### config.mk
export PLATFORM = ihp-sg13g2
export DESIGN_NAME = powertrain_mode_sequencer
export DESIGN_NICKNAME = d
export VERILOG_FILES = /design/src/rtl/energy_pkg.sv /design/src/rtl/mode_input_filter.sv /design/src/rtl/powertrain_mode_sequencer.sv
export SDC_FILE = /design/constraint.sdc
export NUM_CORES = 1
export LEC_CHECK = 0
export BUFFER_PORTS_ARGS = -buffer_cell sg13g2_buf_2
export CAP_MARGIN = 20
export CORE_MARGIN = 25
export CORE_UTILIZATION = 57
export DETAILED_ROUTE_END_ITERATION = 7
export PLACE_DENSITY_LB_ADDON = 0.3
export SYNTH_ARGS = -nofsm -noshare
export SYNTH_HDL_FRONTEND = slang
export SYNTH_HIERARCHICAL = 1
export SYNTH_SLANG_ARGS = --single-unit
### constraint.sdc
create_clock -name clk -period 2.2 [get_ports clk]
set_input_delay 0.22 -clock clk [delete_from_list [all_inputs] [get_ports clk]]
set_output_delay 0.22 -clock clk [all_outputs]
set_load 0.02 [all_outputs]
### src/rtl/energy_pkg.sv
// Shared types for the powertrain mode sequencer.
//   mode_req_e  : decoded/committed operating-mode request
//   seq_state_e : sequencer FSM states
//   AM_*        : active_mode output encoding
//   state_am()  : maps an FSM state to its active_mode code
package energy_pkg;

   typedef enum logic [2:0] {
      IDLE,
      ELEC,
      HYB,
      REGEN,
      INVALID
   } mode_req_e;

   typedef enum logic [2:0] {
      S_IDLE,
      S_DEAD,
      S_ELEC,
      S_CRANK,
      S_HYBRID,
      S_REGEN,
      S_FAULT
   } seq_state_e;

   localparam logic [1:0] AM_IDLE  = 2'd0;
   localparam logic [1:0] AM_ELEC  = 2'd1;
   localparam logic [1:0] AM_HYB   = 2'd2;
   localparam logic [1:0] AM_REGEN = 2'd3;

   // Crank already reports hybrid so the controller sees the mode it asked for.
   function automatic logic [1:0] state_am(input seq_state_e s);
      case (s)
         S_ELEC:            return AM_ELEC;
         S_CRANK, S_HYBRID: return AM_HYB;
         S_REGEN:           return AM_REGEN;
         default:           return AM_IDLE;
      endcase
   endfunction

endpackage

### src/rtl/mode_input_filter.sv
// Decodes the one-hot operating-mode lines and debounces the result.
//   clk, reset_n              : clock, async active-low reset
//   operating_mode0/1/2       : raw electric / hybrid / regen request lines
//   committed                 : request held stable for STABLE_CYCLES samples
module mode_input_filter
   import energy_pkg::*;
#(
   parameter int STABLE_CYCLES = 4
) (
   input  logic      clk,
   input  logic      reset_n,
   input  logic      operating_mode0,
   input  logic      operating_mode1,
   input  logic      operating_mode2,
   output mode_req_e committed
);

   localparam int CW = $clog2(STABLE_CYCLES + 1);

   mode_req_e     dec;
   mode_req_e     req_q;
   logic [CW-1:0] cnt;

   always_comb begin
      dec = INVALID;
      case ({operating_mode2, operating_mode1, operating_mode0})
         3'b000:  dec = IDLE;
         3'b001:  dec = ELEC;
         3'b010:  dec = HYB;
         3'b100:  dec = REGEN;
         default: dec = INVALID;
      endcase
   end

   // cnt holds how many consecutive samples req_q has seen; a new value
   // restarts it at 1 because the edge that loads it is its first sample.
   always_ff @(posedge clk or negedge reset_n) begin
      if (!reset_n) begin
         req_q     <= IDLE;
         cnt       <= '0;
         committed <= IDLE;
      end else begin
         req_q <= dec;
         if (dec != req_q)
            cnt <= CW'(1);
         else if (cnt != CW'(STABLE_CYCLES))
            cnt <= cnt + CW'(1);
         if (dec == req_q && cnt >= CW'(STABLE_CYCLES - 1))
            committed <= req_q;
      end
   end

endmodule

### src/rtl/powertrain_mode_sequencer.sv
// Powertrain mode sequencer: filters the energy controller's mode request,
// sequences actuators with dead-time and engine crank handshake, and keeps
// a battery state-of-charge estimate.
//   clk, reset_n                 : clock, async active-low reset
//   operating_mode0/1/2          : electric / hybrid / regen request (one-hot)
//   engine_ready                 : engine running feedback
//   motor_en, engine_start,
//   engine_run, regen_en         : actuator commands
//   fault                        : sequencer is in fault state
//   active_mode                  : 0 idle, 1 electric, 2 hybrid, 3 regen
//   soc, battery_ok              : SOC estimate and hysteretic health flag
module powertrain_mode_sequencer
   import energy_pkg::*;
#(
   parameter int STABLE_CYCLES = 4,
   parameter int DEAD_TIME     = 2,
   parameter int CRANK_TIMEOUT = 16,
   parameter int SOC_W         = 8,
   parameter int SOC_INIT      = 200,
   parameter int SOC_MAX       = 255,
   parameter int SOC_LOW       = 64,
   parameter int SOC_HYST      = 16,
   parameter int SOC_DIV       = 4,
   parameter int DRAIN_STEP    = 1,
   parameter int CHARGE_STEP   = 2
) (
   input  logic             clk,
   input  logic             reset_n,
   input  logic             operating_mode0,
   input  logic             operating_mode1,
   input  logic             operating_mode2,
   input  logic             engine_ready,
   output logic             motor_en,
   output logic             engine_start,
   output logic             engine_run,
   output logic             regen_en,
   output logic             fault,
   output logic [1:0]       active_mode,
   output logic [SOC_W-1:0] soc,
   output logic             battery_ok
);

   localparam int DW  = $clog2(DEAD_TIME + 1);
   localparam int KW  = $clog2(CRANK_TIMEOUT + 1);
   localparam int VW  = $clog2(SOC_DIV + 1);
   localparam int SW1 = SOC_W + 1;

   mode_req_e        committed;
   mode_req_e        eff;
   seq_state_e       state, nxt;
   logic             elec_lock, lock_nxt;
   logic [DW-1:0]    dead_cnt;
   logic [KW-1:0]    crank_cnt;
   logic [VW-1:0]    div_cnt;
   logic             tick;
   logic [SOC_W:0]   soc_diff, soc_sum;
   logic [SOC_W-1:0] soc_nxt;

   mode_input_filter #(.STABLE_CYCLES(STABLE_CYCLES)) u_filter (
      .clk             (clk),
      .reset_n         (reset_n),
      .operating_mode0 (operating_mode0),
      .operating_mode1 (operating_mode1),
      .operating_mode2 (operating_mode2),
      .committed       (committed)
   );

   // After a flat-battery drop-out, a still-held electric request is seen
   // as idle until the request moves away from electric.
   assign eff = (elec_lock && committed == ELEC) ? IDLE : committed;

   always_comb begin
      nxt      = state;
      lock_nxt = elec_lock;
      if (committed != ELEC)
         lock_nxt = 1'b0;
      if (eff == INVALID) begin
         nxt = S_FAULT;
      end else begin
         case (state)
            S_IDLE:   if (eff != IDLE) nxt = S_DEAD;
            S_REGEN:  if (eff != REGEN) nxt = S_DEAD;
            S_ELEC: begin
               if (soc == '0) begin
                  nxt      = S_DEAD;
                  lock_nxt = 1'b1;
               end else if (eff != ELEC) begin
                  nxt = S_DEAD;
               end
            end
            S_CRANK: begin
               if (eff != HYB)                                 nxt = S_DEAD;
               else if (engine_ready)                          nxt = S_HYBRID;
               else if (crank_cnt == KW'(CRANK_TIMEOUT - 1))   nxt = S_FAULT;
            end
            S_HYBRID: begin
               if (eff != HYB)         nxt = S_DEAD;
               else if (!engine_ready) nxt = S_FAULT;
            end
            // Target is taken from the request at the end of dead time.
            S_DEAD: begin
               if (dead_cnt == DW'(DEAD_TIME - 1)) begin
                  case (eff)
                     ELEC:    nxt = S_ELEC;
                     HYB:     nxt = S_CRANK;
                     REGEN:   nxt = S_REGEN;
                     default: nxt = S_IDLE;
                  endcase
               end
            end
            S_FAULT:  if (eff == IDLE) nxt = S_DEAD;
            default:  nxt = S_FAULT;
         endcase
      end
   end

   always_ff @(posedge clk or negedge reset_n) begin
      if (!reset_n) begin
         state        <= S_IDLE;
         elec_lock    <= 1'b0;
         dead_cnt     <= '0;
         crank_cnt    <= '0;
         motor_en     <= 1'b0;
         engine_start <= 1'b0;
         engine_run   <= 1'b0;
         regen_en     <= 1'b0;
         fault        <= 1'b0;
         active_mode  <= AM_IDLE;
      end else begin
         state        <= nxt;
         elec_lock    <= lock_nxt;
         dead_cnt     <= (state == S_DEAD)  ? dead_cnt + DW'(1)  : '0;
         crank_cnt    <= (state == S_CRANK) ? crank_cnt + KW'(1) : '0;
         motor_en     <= (nxt == S_ELEC) || (nxt == S_HYBRID);
         engine_start <= (nxt == S_CRANK);
         engine_run   <= (nxt == S_HYBRID);
         regen_en     <= (nxt == S_REGEN);
         fault        <= (nxt == S_FAULT);
         active_mode  <= state_am(nxt);
      end
   end

   assign tick = (div_cnt == VW'(SOC_DIV - 1));

   // One extra bit catches both underflow (borrow) and overflow before clamping.
   always_comb begin
      soc_diff = {1'b0, soc} - SW1'(DRAIN_STEP);
      soc_sum  = {1'b0, soc} + SW1'(CHARGE_STEP);
      soc_nxt  = soc;
      if (tick && state == S_ELEC)
         soc_nxt = soc_diff[SOC_W] ? '0 : soc_diff[SOC_W-1:0];
      else if (tick && state == S_REGEN)
         soc_nxt = (soc_sum > SW1'(SOC_MAX)) ? SOC_W'(SOC_MAX) : soc_sum[SOC_W-1:0];
   end

   always_ff @(posedge clk or negedge reset_n) begin
      if (!reset_n) begin
         div_cnt    <= '0;
         soc        <= SOC_W'(SOC_INIT);
         battery_ok <= 1'b1;
      end else begin
         div_cnt <= tick ? '0 : div_cnt + VW'(1);
         soc     <= soc_nxt;
         if (soc < SOC_W'(SOC_LOW))
            battery_ok <= 1'b0;
         else if ({1'b0, soc} >= SW1'(SOC_LOW + SOC_HYST))
            battery_ok <= 1'b1;
      end
   end

endmodule

# After elaboration in Yosys (flattened, before gate mapping)
# Index checks and enable logic that the tools add are counted.
[classes] order_cmp=4 n_reduce_logical=14 n_eq_ne=29 muxes=32 add_sub_neg=6
[op_table] cell="$mux W3" count=16
[op_table] cell="$mux W8" count=4
[op_table] cell="$eq A3 B2 Y1 const B" count=8
[op_table] cell="$eq A3 B3 Y1 const B" count=8
[op_table] cell="$pmux W3 S7" count=1
[op_table] cell="$eq A3 B1 Y1 const B" count=4
[op_table] cell="$pmux W3 S4" count=1
[op_table] cell="$add A8 B2 Y9 const B" count=1
[op_table] cell="$gt A9 B8 Y1 const B" count=1
[op_table] cell="$logic_not A3 Y1" count=3
[op_table] cell="$pmux W3 S3" count=1
[op_table] cell="$sub A8 B1 Y9 const B" count=1
[op_table] cell="$ge A8 B7 Y1 const B" count=1
[op_table] cell="$logic_not A8 Y1" count=1
[op_table] cell="$lt A8 B7 Y1 const B" count=1
[op_table] cell="$add A3 B1 Y3 const B" count=2
[op_table] cell="$mux W1" count=6
[op_table] cell="$ne A3 B1 Y1 const B" count=2
[op_table] cell="$ne A3 B2 Y1 const B" count=2
[op_table] cell="$pmux W2 S3" count=1
[op_table] cell="$reduce_bool A2 Y1" count=3
[op_table] cell="$add A5 B1 Y5 const B" count=1
[op_table] cell="$eq A5 B4 Y1 const B" count=1
[op_table] cell="$mux W5" count=1
[op_table] cell="other kinds (11)" count=14
[word_totals] out_inout_bits=16 elab_cells=101 register_bits=39 input_bits=6

# Depth between registers and ports, before layout
# Gate-level depths: netlist of the first run.
[depth] word_depth=11 mapped_depth=9

# By module
# The synthesis of the first run kept the hierarchy.
[by_module_without_submodules] mod="powertrain_mode_sequencer" cells_per_inst=191 seq_area_each_um2=1469.7 area_per_inst_um2=2966.4 instances=1
[by_module_without_submodules] mod="mode_input_filter" cells_per_inst=47 seq_area_each_um2=440.9 area_per_inst_um2=838.2 instances=1

# Worst setup path after synthesis of the first run
# No wires, ideal clock.
[synth_path] path_type="flip-flop to flip-flop" from="register soc[1]" to="register motor_en" required_ns=2.077 setup_ns=0.123 t_arrival_ns=1.289 path_stages_with_launch=8 path_slack_ns=0.788 period_less_slack_ns=1.412 cell_sequence="dfrbpq_1 nor3_2 and4_1 buf_4 o21ai_1 a221oi_1 or2_2 a21oi_1"
[synth_via] elab_chain_len=6 elab_cells_between_ends=7
[synth_rtl] item="from (decl)" line="powertrain_mode_sequencer.sv:39" rtl="output logic [SOC_W-1:0] soc,"
[synth_rtl] item="from (signal assigned)" line="powertrain_mode_sequencer.sv:159" rtl="soc <= SOC_W'(SOC_INIT);"
[synth_rtl] item="from (signal assigned)" line="powertrain_mode_sequencer.sv:163" rtl="soc <= soc_nxt;"
[synth_rtl] item="$logic_not A8 Y1 *" line="powertrain_mode_sequencer.sv:84" rtl="if (soc == '0) begin"
[synth_rtl] item="$mux W3 *" line="powertrain_mode_sequencer.sv:84"
[synth_rtl] item="$pmux W3 S7 *" line="powertrain_mode_sequencer.sv:80" rtl="case (state)"
[synth_rtl] item="$mux W3 *" line="powertrain_mode_sequencer.sv:77" rtl="if (eff == INVALID) begin"
[synth_rtl] item="$eq A3 B2 Y1 / $eq A3 B3 Y1 (equally long branches)" line="powertrain_mode_sequencer.sv:134" rtl="motor_en <= (nxt == S_ELEC) || (nxt == S_HYBRID);"
[synth_rtl] item="$logic_or A1 B1 Y1 *" line="powertrain_mode_sequencer.sv:134"
[synth_rtl] item="to (signal assigned)" line="powertrain_mode_sequencer.sv:134"
[synth_rtl] item="to (decl)" line="powertrain_mode_sequencer.sv:33" rtl="output logic motor_en,"
# Mark *: on every way between the ends. The rest lies on a longest branch, timed or not.
# A chain may end at the register's enable or synchronous reset.

# Worst setup path in the final report of the first run
[layout_path] from="register soc[0]" to="register motor_en"
# The elaborated chain is that of the path after synthesis.

==> results.yml, run 1 <==
outcome:
  status: "finished, final reports clean"
final_layout:
  diodes: 0
  drive_gt1_frac: 0.1277
  fin_nets: 281
  syn_to_final_growth_pct: 8.918
clocking:
  h-tree-depth: 3
  clock-sinks: 39
  cts-root-buf: "buf_4"
  cts_resized: 0
  clock_path_buffers: 2
  clkLatencyLatePin_ns: 0.22
  ctsHoldBuffers: 0
  cts_tree: "done"
  cts_setup_buffers: 0
  clk_pin_slew_ns: 0.04
  cts-buffers-inserted: 9
timing:
  finClkSkew_ns: 0.006620
  hold_viol_final: 0
  rsz0062_at_grt: "false"
  fin_crit_ns: 1.560
  tns_ns: 0
  setup_viol: 0
  drv_fanout: 0
  tightest_slew_ns: 0.3998
  worst_slack_ns: 0.6397
  post-route-period-util: 0.7092
  slew-limit-headroom: 0.8405
  max_freq_ghz: 0.6409
  drv_slew: 0
die:
  start_util: 0.5909
  die_y_um: 131.7
  core_area_mm2: 0.006439
  num_tap_cells: 0
  die_width_um: 131.7
  die_area_mm2: 0.01734
  ios: 22
  fp-row-count: 21
place:
  dp_slack_ns: 0.6675
  gp_congestion: 0.4962
  hpwlAfterDp_mm: 4.322
  io_buffers: 21
synth:
  synthesis.nets: 244
  synth_top_area_cell: "dfrbpq_1"
  avgSynthCellArea_um2: 15.99
  yosys_warnings: 4
  yosysUniqueCellTypes: 32
  ys_ff_latch: 39
  synth_ff_type: "dfrbpq_1"
  synthTopCellsByArea: "dfrbpq_1, nor2_1, o21ai_1, nand2_1, nand2b_1"
  syn_area_mm2: 0.003805
  yosysMostFrequentCell: "dfrbpq_1"
  synth_mux_area_frac: 0.01908
  synth_top_area_frac: 0.5022
  synth-compound-area-share: 0.1268
  synthCells: 238
  synthTopCellsByCount: "dfrbpq_1, nor2_1, o21ai_1, inv_1, nand2_1"
  seq_area_frac_synth: 0.5022
  synth_comb_area_leader: "simple AND/OR/NAND/NOR gates"
  yosys.area_share.simple: 0.2675
  synth_xor_area_frac: 0.04197
global_route:
  grt_pass1_wl_mm: 9.900
  antenna_found_initial: 0
  grt_max_degree: 9
  grt_usage: 0.04880
  grt-ovfl-total: 0
  grt_pass1_vias: 1728
pwr:
  worst_ir_drop_vdd_mv: 3.643
  finalPower_w: 0.002262
  power.leakage_nw: 163.3
  powerDensity_mw_per_mm2: 545.8
routing:
  top_layer_used: "Metal4"
  detail_route.first_pass.iterations: 4
  wl_mm: 5.723
  wl_metal3_mm: 2.500
  routedWlPerCell_um: 20.89
  vias_per_cell: 6.248
  metal4RoutedLength_um: 149
  ant_nets: 0
  drt_iter0_markers: 168
  route.detailed.drc: 0
  drt-metal2-wl_mm: 3.073
  routed-via-count: 1712
setup_path:
  critPathLaunchType: "flop"
  end_kind: "flop"
  cp.required_ns: 2.29
  path_class: "flop to flop"
  path_max_fanout: 7
  cp.arrival_ns: 1.65
job:
  maxCapViolCount: 0
min_path:
  worstHoldPathType: "input port to flop"
==> power by group <==
part	internal, W	total [W]	switching (W)
combinational	0.000265	0.000668	0.000403
sequential	0.00120	0.00129	0.0000946
clock	0.000151	0.000301	0.000150
==> worst max-delay path: stages (launching register included) <==
cell	delay [ns]
dfrbpq_1	0.24
nor3_2	0.22
and4_1	0.30
o21ai_1	0.11
a221oi_1	0.33
nand2_1	0.14
a21oi_1	0.10
==> per-stage QoR <==
step           cells    util  hold slack (ns)  instance area (um2)
3_3_place_gp     264  0.6224           0.2591                 4008
4_1_cts          274  0.6436           0.1570                 4144
2_1_floorplan    238       -           0.2478                 3805
5_1_grt          274  0.6436           0.1515                 4144
6_report         274  0.6436           0.1696                 4144
3_5_place_dp     264  0.6224           0.2608                 4008
==> path summary, 6_finish.rpt <==
path                                 startpoint                                end  slack [ns]  cells past startpoint
max reg2reg                  soc[0]$_DFFE_PN0P_                 motor_en$_DFF_PN0_        0.64                      6
min                             operating_mode0        u_filter/req_q[1]$_DFF_PN0_        0.17                      2
max                          soc[0]$_DFFE_PN0P_                 motor_en$_DFF_PN0_        0.64                      6
min reg2reg                div_cnt[0]$_DFF_PN0_               div_cnt[0]$_DFF_PN0_        0.27                      1
min in group asynchronous               reset_n  u_filter/committed[2]$_DFFE_PN0P_        0.22                      1
max in group asynchronous               reset_n             crank_cnt[2]$_DFF_PN0_        1.45                      3
==> area by class of cell <==
type / count / area (um2)
clock buffer: 9 / 130.6
clock inverter: 1 / 5.443
fill: 333 / 2295
inverter: 16 / 87.09
multi-input combinational: 176 / 1733
sequential: 39 / 1911
timing repair buffer: 33 / 277.6
==> logic make-up after synthesis <==
kind of cell,Yosys count
DFF,39
buffers and inverters,23
and+or+nand+nor,114
AOI/OAI and AO/OA,47
xor gates and xnor gates,11
muxes,4
==> metal layers <==
layer | track usage | up-vias
Metal1 | - | 926
Metal2 | 0.1257 | 753
Metal3 | 0.07522 | 33
Metal4 | 0 | 0
Metal5 | 0 | -
==> layout by cell type (no fill, tap or decap) <==
cell type and n:
dfrbpq_1 39, nor2_1 36, o21ai_1 22, buf_2 21, inv_1 17, nand2_1 14, buf_1 12, nand2b_1 11
nor2b_1 9, a21oi_1 9, buf_4 9, nor4_1 7, a22oi_1 7, xnor2_1 6, a221oi_1 5, nand4_1 5
nand3_1 5, and2_1 5, nor3_1 5, xor2_1 5, or2_1 4, and3_1 4, mux2_1 4, a21o_1 3
and4_1 2, nand3b_1 2, nor3_2 1, or2_2 1, nor2b_2 1, a21oi_2 1, or4_1 1, nand2_2 1
==> flip-flops by register name, indices dropped and copies added (netlist names), 2 cells and up <==
| signal | cells |
|---|---|
| state | 3 |
| dead_cnt | 2 |
| u_filter/req_q | 3 |
| active_mode | 2 |
| div_cnt | 3 |
| u_filter/committed | 3 |
| soc | 8 |
| crank_cnt | 5 |
| u_filter/cnt | 3 |
(Power assumes the default switching activity.)
==> run 2, diff against run 1 <==
clock period = 1.5 ns   (was 2.2 ns; I/O delays follow)
==> run 2 against run 1 <==
  * Via count up 1.6%
  * Register-to-register slack got worse by 0.49 ns
  * Clock-buffer cell count is the same
  * Core utilization grew 0.70 points
  * Fmax rose by 15%
  * Flip-flop and latch count unchanged
  * Clock power is 46% higher
  * Hold slack lost 0.073 ns
  * Global-route usage is 0.29 points higher
  * Combinational power rose by 46%
  * Worst setup slack lost 0.49 ns
  * Power rose by 48%
==> results.yml, run 2 (same netlist as run 1, synthesis figures left out) <==
outcome:
  status: "finished, final reports clean"
timing:
  setup_viol: 0
  hold_viol_final: 0
  rsz0062_at_grt: "false"
  slew-limit-headroom: 0.8624
  drv_slew: 0
  drv_fanout: 0
  fin_crit_ns: 1.355
  max_freq_ghz: 0.7379
  tightest_slew_ns: 0.3451
  post-route-period-util: 0.9034
  tns_ns: 0
  finClkSkew_ns: 0.004991
clocking:
  cts_resized: 0
  cts_setup_buffers: 0
  clk_pin_slew_ns: 0.04
  cts_tree: "done"
  h-tree-depth: 3
  cts-buffers-inserted: 9
  cts-root-buf: "buf_4"
  clkLatencyLatePin_ns: 0.22
  ctsHoldBuffers: 0
  clock_path_buffers: 2
  clock-sinks: 39
global_route:
  grt_pass1_wl_mm: 10.31
  grt-ovfl-total: 0
  grt_usage: 0.05173
  grt_max_degree: 9
  antenna_found_initial: 0
  grt_pass1_vias: 1706
die:
  num_tap_cells: 0
  start_util: 0.5909
  core_area_mm2: 0.006439
  ios: 22
  die_width_um: 131.7
  die_y_um: 131.7
  die_area_mm2: 0.01734
  fp-row-count: 21
final_layout:
  stdcell_count: 280
  ff_latch_area_mm2: 0.001911
  syn_to_final_growth_pct: 10.11
  drive_gt1_frac: 0.1286
  largest_register_ffs: 8
  fin_nets: 287
  fillers: 326
  top_regs: "soc x8, crank_cnt x5"
  largest_register: "soc"
  multi_input_area_mm2: 0.001733
  layout_commonest_cell: "dfrbpq_1"
  diodes: 0
  layout_common_cells: "dfrbpq_1, nor2_1, o21ai_1, buf_2"
pwr:
  worst_ir_drop_vdd_mv: 6.216
  finalPower_w: 0.003337
  powerDensity_mw_per_mm2: 796.6
  power.leakage_nw: 159.3
routing:
  vias_per_cell: 6.211
  route.detailed.drc: 0
  wl_mm: 6.312
  ant_nets: 0
  drt_iter0_markers: 91
  routed-via-count: 1739
  detail_route.first_pass.iterations: 4
  routedWlPerCell_um: 22.54
setup_path:
  critPathLaunchType: "flop"
  path_delay_family: "simple AND/OR/NAND/NOR gates"
  max_stage_delay_ns: 0.33
  path_cells: "nor2_1 -> and4_1 -> o21ai_1 -> a221oi_1 -> nand2_1 -> a21oi_1"
  path_class: "flop to flop"
  path_max_fanout: 6
  critPathSlowestCell: "a221oi_1"
  cp.arrival_ns: 1.45
  end_kind: "flop"
  cp.required_ns: 1.60
  path_buf_inv: 0
  crit_start: "soc[4]$_DFFE_PN0P_"
  r2r_start: "soc[4]$_DFFE_PN0P_"
  cp.depth: 6
  worstRegToRegCells: 6
place:
  hpwlAfterDp_mm: 4.889
  gp_congestion: 0.4986
  placed_cells_incl_taps: 270
  io_buffers: 21
job:
  maxCapViolCount: 0
min_path:
  hold-path-cell-count: 2
  worstHoldPathType: "input port to flop"
  hp-start: "operating_mode0"
==> run 2: cell count changes in the layout (fill, tap and decap cells not counted) <==
cell / before / now
buf_1: 12 / 17
buf_2: 21 / 22
==> run 2: report_power, final <==
group          switching, W  internal [W]
registers          0.000161       0.00176
clock network      0.000218      0.000221
logic              0.000580      0.000399
==> run 2: through the flow <==
| stage | utilization | instance area, um2 | hold slack (ns) | worst slack [ns] |
|---|---|---|---|---|
| floorplan | - | 3805 | 0.2059 | 0.08823 |
| CTS | 0.6503 | 4188 | 0.08122 | 0.1263 |
| detailed placement | 0.6292 | 4052 | 0.2617 | 0.1321 |
| global placement | 0.6292 | 4052 | 0.2596 | 0.1797 |
| global route | 0.6506 | 4189 | 0.08115 | 0.02068 |
| finish | 0.6506 | 4189 | 0.09632 | 0.1448 |
==> run 2: path summary, 6_finish.rpt <==
check	slack [ns]	to
min in group asynchronous	0.17	soc[5]$_DFFE_PN0P_
setup reg to reg	0.14	motor_en$_DFF_PN0_
max in group asynchronous	1.02	active_mode[0]$_DFF_PN0_
hold / removal	0.1	u_filter/req_q[1]$_DFF_PN0_
hold reg to reg	0.28	div_cnt[1]$_DFF_PN0_
setup / recovery	0.14	motor_en$_DFF_PN0_
==> run 2: area by class of cell <==
type                    instances  area share
multi-input cells             176      0.4136
inverters                      16     0.02079
repair buffers                 39     0.07709
clock inverters                 1    0.001299
clock buffers                   9     0.03118
flip-flops and latches         39      0.4560
==> run 2: layer usage <==
metal | wire [um] | global-route usage | vias to the layer above
Metal5 | 0 | 0 | -
Metal4 | 205 | 0 | 0
Metal3 | 2703 | 0.07847 | 27
Metal2 | 3402 | 0.1349 | 773
Metal1 | - | - | 939
==> run 2: worst reg2reg max path: stages, from the launching register on <==
cell and delay, ns:
dfrbpq_1 0.22, nor2_1 0.16, and4_1 0.22, o21ai_1 0.08, a221oi_1 0.33, nand2_1 0.14, a21oi_1 0.09
==> run 3, diff against run 2 <==
BUFFER_PORTS_ARGS = unset   (was -buffer_cell sg13g2_buf_2)
DONT_BUFFER_PORTS = 1   (was unset)
==> run 3 against run 2 <==
  * First-iteration DRC count decreased by 26%
  * Flip-flop and latch count unchanged
  * Hold slack got worse by 0.071 ns
  * Clock-buffer cell count unchanged
  * Global-route usage decreased by 0.29 points
  * Critical path depth increased by 1
  * Combinational power decreased by 5.4%
  * Worst setup slack improved by 0.032 ns
  * Register-to-register slack improved by 0.03 ns
  * Cell area decreased by 3.8%
  * Critical endpoint is now soc[5]$_DFFE_PN0P_
==> results.yml, run 3 (same netlist as run 1, synthesis figures left out) <==
pwr:
  p_int_w: 0.002342
  worst_ir_drop_vdd_mv: 7.114
  comb_power_share: 0.283
  power.leakage_nw: 166.0
  power_frac_seq: 0.584
  switching_power_w: 0.0009306
  clkPwrFrac: 0.134
  powerDensity_mw_per_mm2: 811.9
  switching_share: 0.2843
final_layout:
  drive_gt1_frac: 0.05747
  layout_common_cells: "dfrbpq_1, nor2_1, o21ai_1"
  top_regs: "soc x8, crank_cnt x5"
  layout_commonest_cell: "dfrbpq_1"
  fin_nets: 268
  largest_register: "soc"
  syn_to_final_growth_pct: 5.961
  largest_register_ffs: 8
  diodes: 0
  stdcell_count: 261
routing:
  detail_route.first_pass.iterations: 4
  ant_nets: 0
  routedWlPerCell_um: 22.23
  route.detailed.drc: 0
  routed-via-count: 1669
  vias_per_cell: 6.395
  wl_mm: 5.803
  drt_iter0_markers: 67
global_route:
  antenna_found_initial: 0
  grt_pass1_wl_mm: 9.799
  grt-busiest-layer: "Metal2"
  grt_max_degree: 40
  metal4_usage: 0
  use_metal2: 0.1236
  use_metal3: 0.07685
  grt_usage: 0.04880
  grt-ovfl-total: 0
  grt_pass1_vias: 1681
die:
  die_width_um: 131.7
  fp-row-count: 21
  die_area_mm2: 0.01734
  ios: 22
  core_area_mm2: 0.006439
  start_util: 0.5909
  num_tap_cells: 0
  die_y_um: 131.7
clocking:
  clock_path_buffers: 2
  clock-sinks: 39
  h-tree-depth: 3
  clkLatencyLatePin_ns: 0.23
  cts_tree: "done"
  clk_pin_slew_ns: 0.04
  cts-root-buf: "buf_4"
  cts-buffers-inserted: 9
  cts_setup_buffers: 0
setup_path:
  r2r-end: "soc[5]$_DFFE_PN0P_"
  cp.arrival_ns: 1.42
  cp-endpoint: "soc[5]$_DFFE_PN0P_"
  rrSetupSlack_ns: 0.18
  r2r_start: "state[1]$_DFF_PN0_"
  critPathLaunchType: "flop"
  path_class: "flop to flop"
  cp.required_ns: 1.60
  end_kind: "flop"
  path_max_fanout: 8
  worstRegToRegCells: 7
  crit_start: "state[1]$_DFF_PN0_"
timing:
  tns_ns: 0
  tightest_slew_ns: 0.3650
  hold_viol_final: 0
  drv_fanout: 0
  fin_hold_ws_ns: 0.02536
  fin_crit_ns: 1.323
  slew-limit-headroom: 0.8544
  max_freq_ghz: 0.7557
  post-route-period-util: 0.8822
  setup_viol: 0
  drv_slew: 0
  rsz0062_at_grt: "false"
  finClkSkew_ns: 0.005480
job:
  maxCapViolCount: 0
place:
  placed_cells_incl_taps: 249
  hpwlAfterDp_mm: 4.324
  io_buffers: 0
  gp_congestion: 0.5000
outcome:
  status: "finished, final reports clean"
min_path:
  worstHoldPathType: "input port to async pin"
[run 3: cell types whose count changed in the layout (fill, tap and decap cells not counted), sizes merged]
cell / before / now
dlygate4sd3: 0 / 2
buf: 48 / 27
[run 3: power by group through the flow]
stage	combinational, W	clock (W)	sequential, W
finish	0.000925	0.000437	0.00191
global route	0.00105	0.000500	0.00193
CTS	0.000924	0.000456	0.00191
detailed placement	0.000920	0	0.00193
global placement	0.000900	0	0.00193
floorplan	0.000659	0	0.00195
[run 3: per-stage QoR]
step	setup slack, ns	utilization	total power, W	area, um2
global route	0.03949	0.6261	0.003482	4032
global placement	0.1919	0.5996	0.002826	3861
detailed placement	0.1640	0.5996	0.002849	3861
floorplan	0.08823	-	0.002610	3805
CTS	0.1422	0.6258	0.003294	4030
finish	0.1767	0.6261	0.003273	4032
[run 3: critical path: stages (launching register included)]
cell	delay (ns)
dfrbpq_1	0.26
nand2b_1	0.12
nor4_1	0.19
buf_1	0.18
buf_1	0.16
mux2_1	0.13
a21o_1	0.10
a22oi_1	0.06
[run 3: worst min-delay path by stage]
stage	startpoint	to	slack, ns	depth (start not counted)
3_3_place_gp	operating_mode0	u_filter/req_q[1]$_DFF_PN0_	0.21	1
2_1_floorplan	operating_mode1	u_filter/req_q[0]$_DFF_PN0_	0.21	1
3_5_place_dp	operating_mode1	u_filter/req_q[0]$_DFF_PN0_	0.21	1
5_1_grt	reset_n	u_filter/req_q[1]$_DFF_PN0_	0.02	0
4_1_cts	reset_n	u_filter/cnt[0]$_DFFE_PN0P_	0.03	0
6_report	reset_n	u_filter/cnt[1]$_DFFE_PN0P_	0.03	0
[run 3: timing repair]
item / 4_1_cts / 5_1_grt
hold endpoints to repair: 2 / 0
resized for setup: 0 / 1
endpoints found under the setup margin: 0 / 2
hold buffers: 2 / 0
[run 3: area by class of cell]
cell class / instances / area, um2
repair buffers: 20 / 165.1
clock buffers: 9 / 130.6
multi-input cells: 176 / 1733
flip-flops and latches: 39 / 1911
fillers: 339 / 2408
inverters: 16 / 87.09
clock inverters: 1 / 5.443
[run 3: per-layer routing]
metal,up-vias,routed length [um],part of all wire
Metal1,901,-,-
Metal2,750,3189,0.55
Metal3,18,2556,0.44
Metal4,0,57,0.0098
Metal5,-,0,0
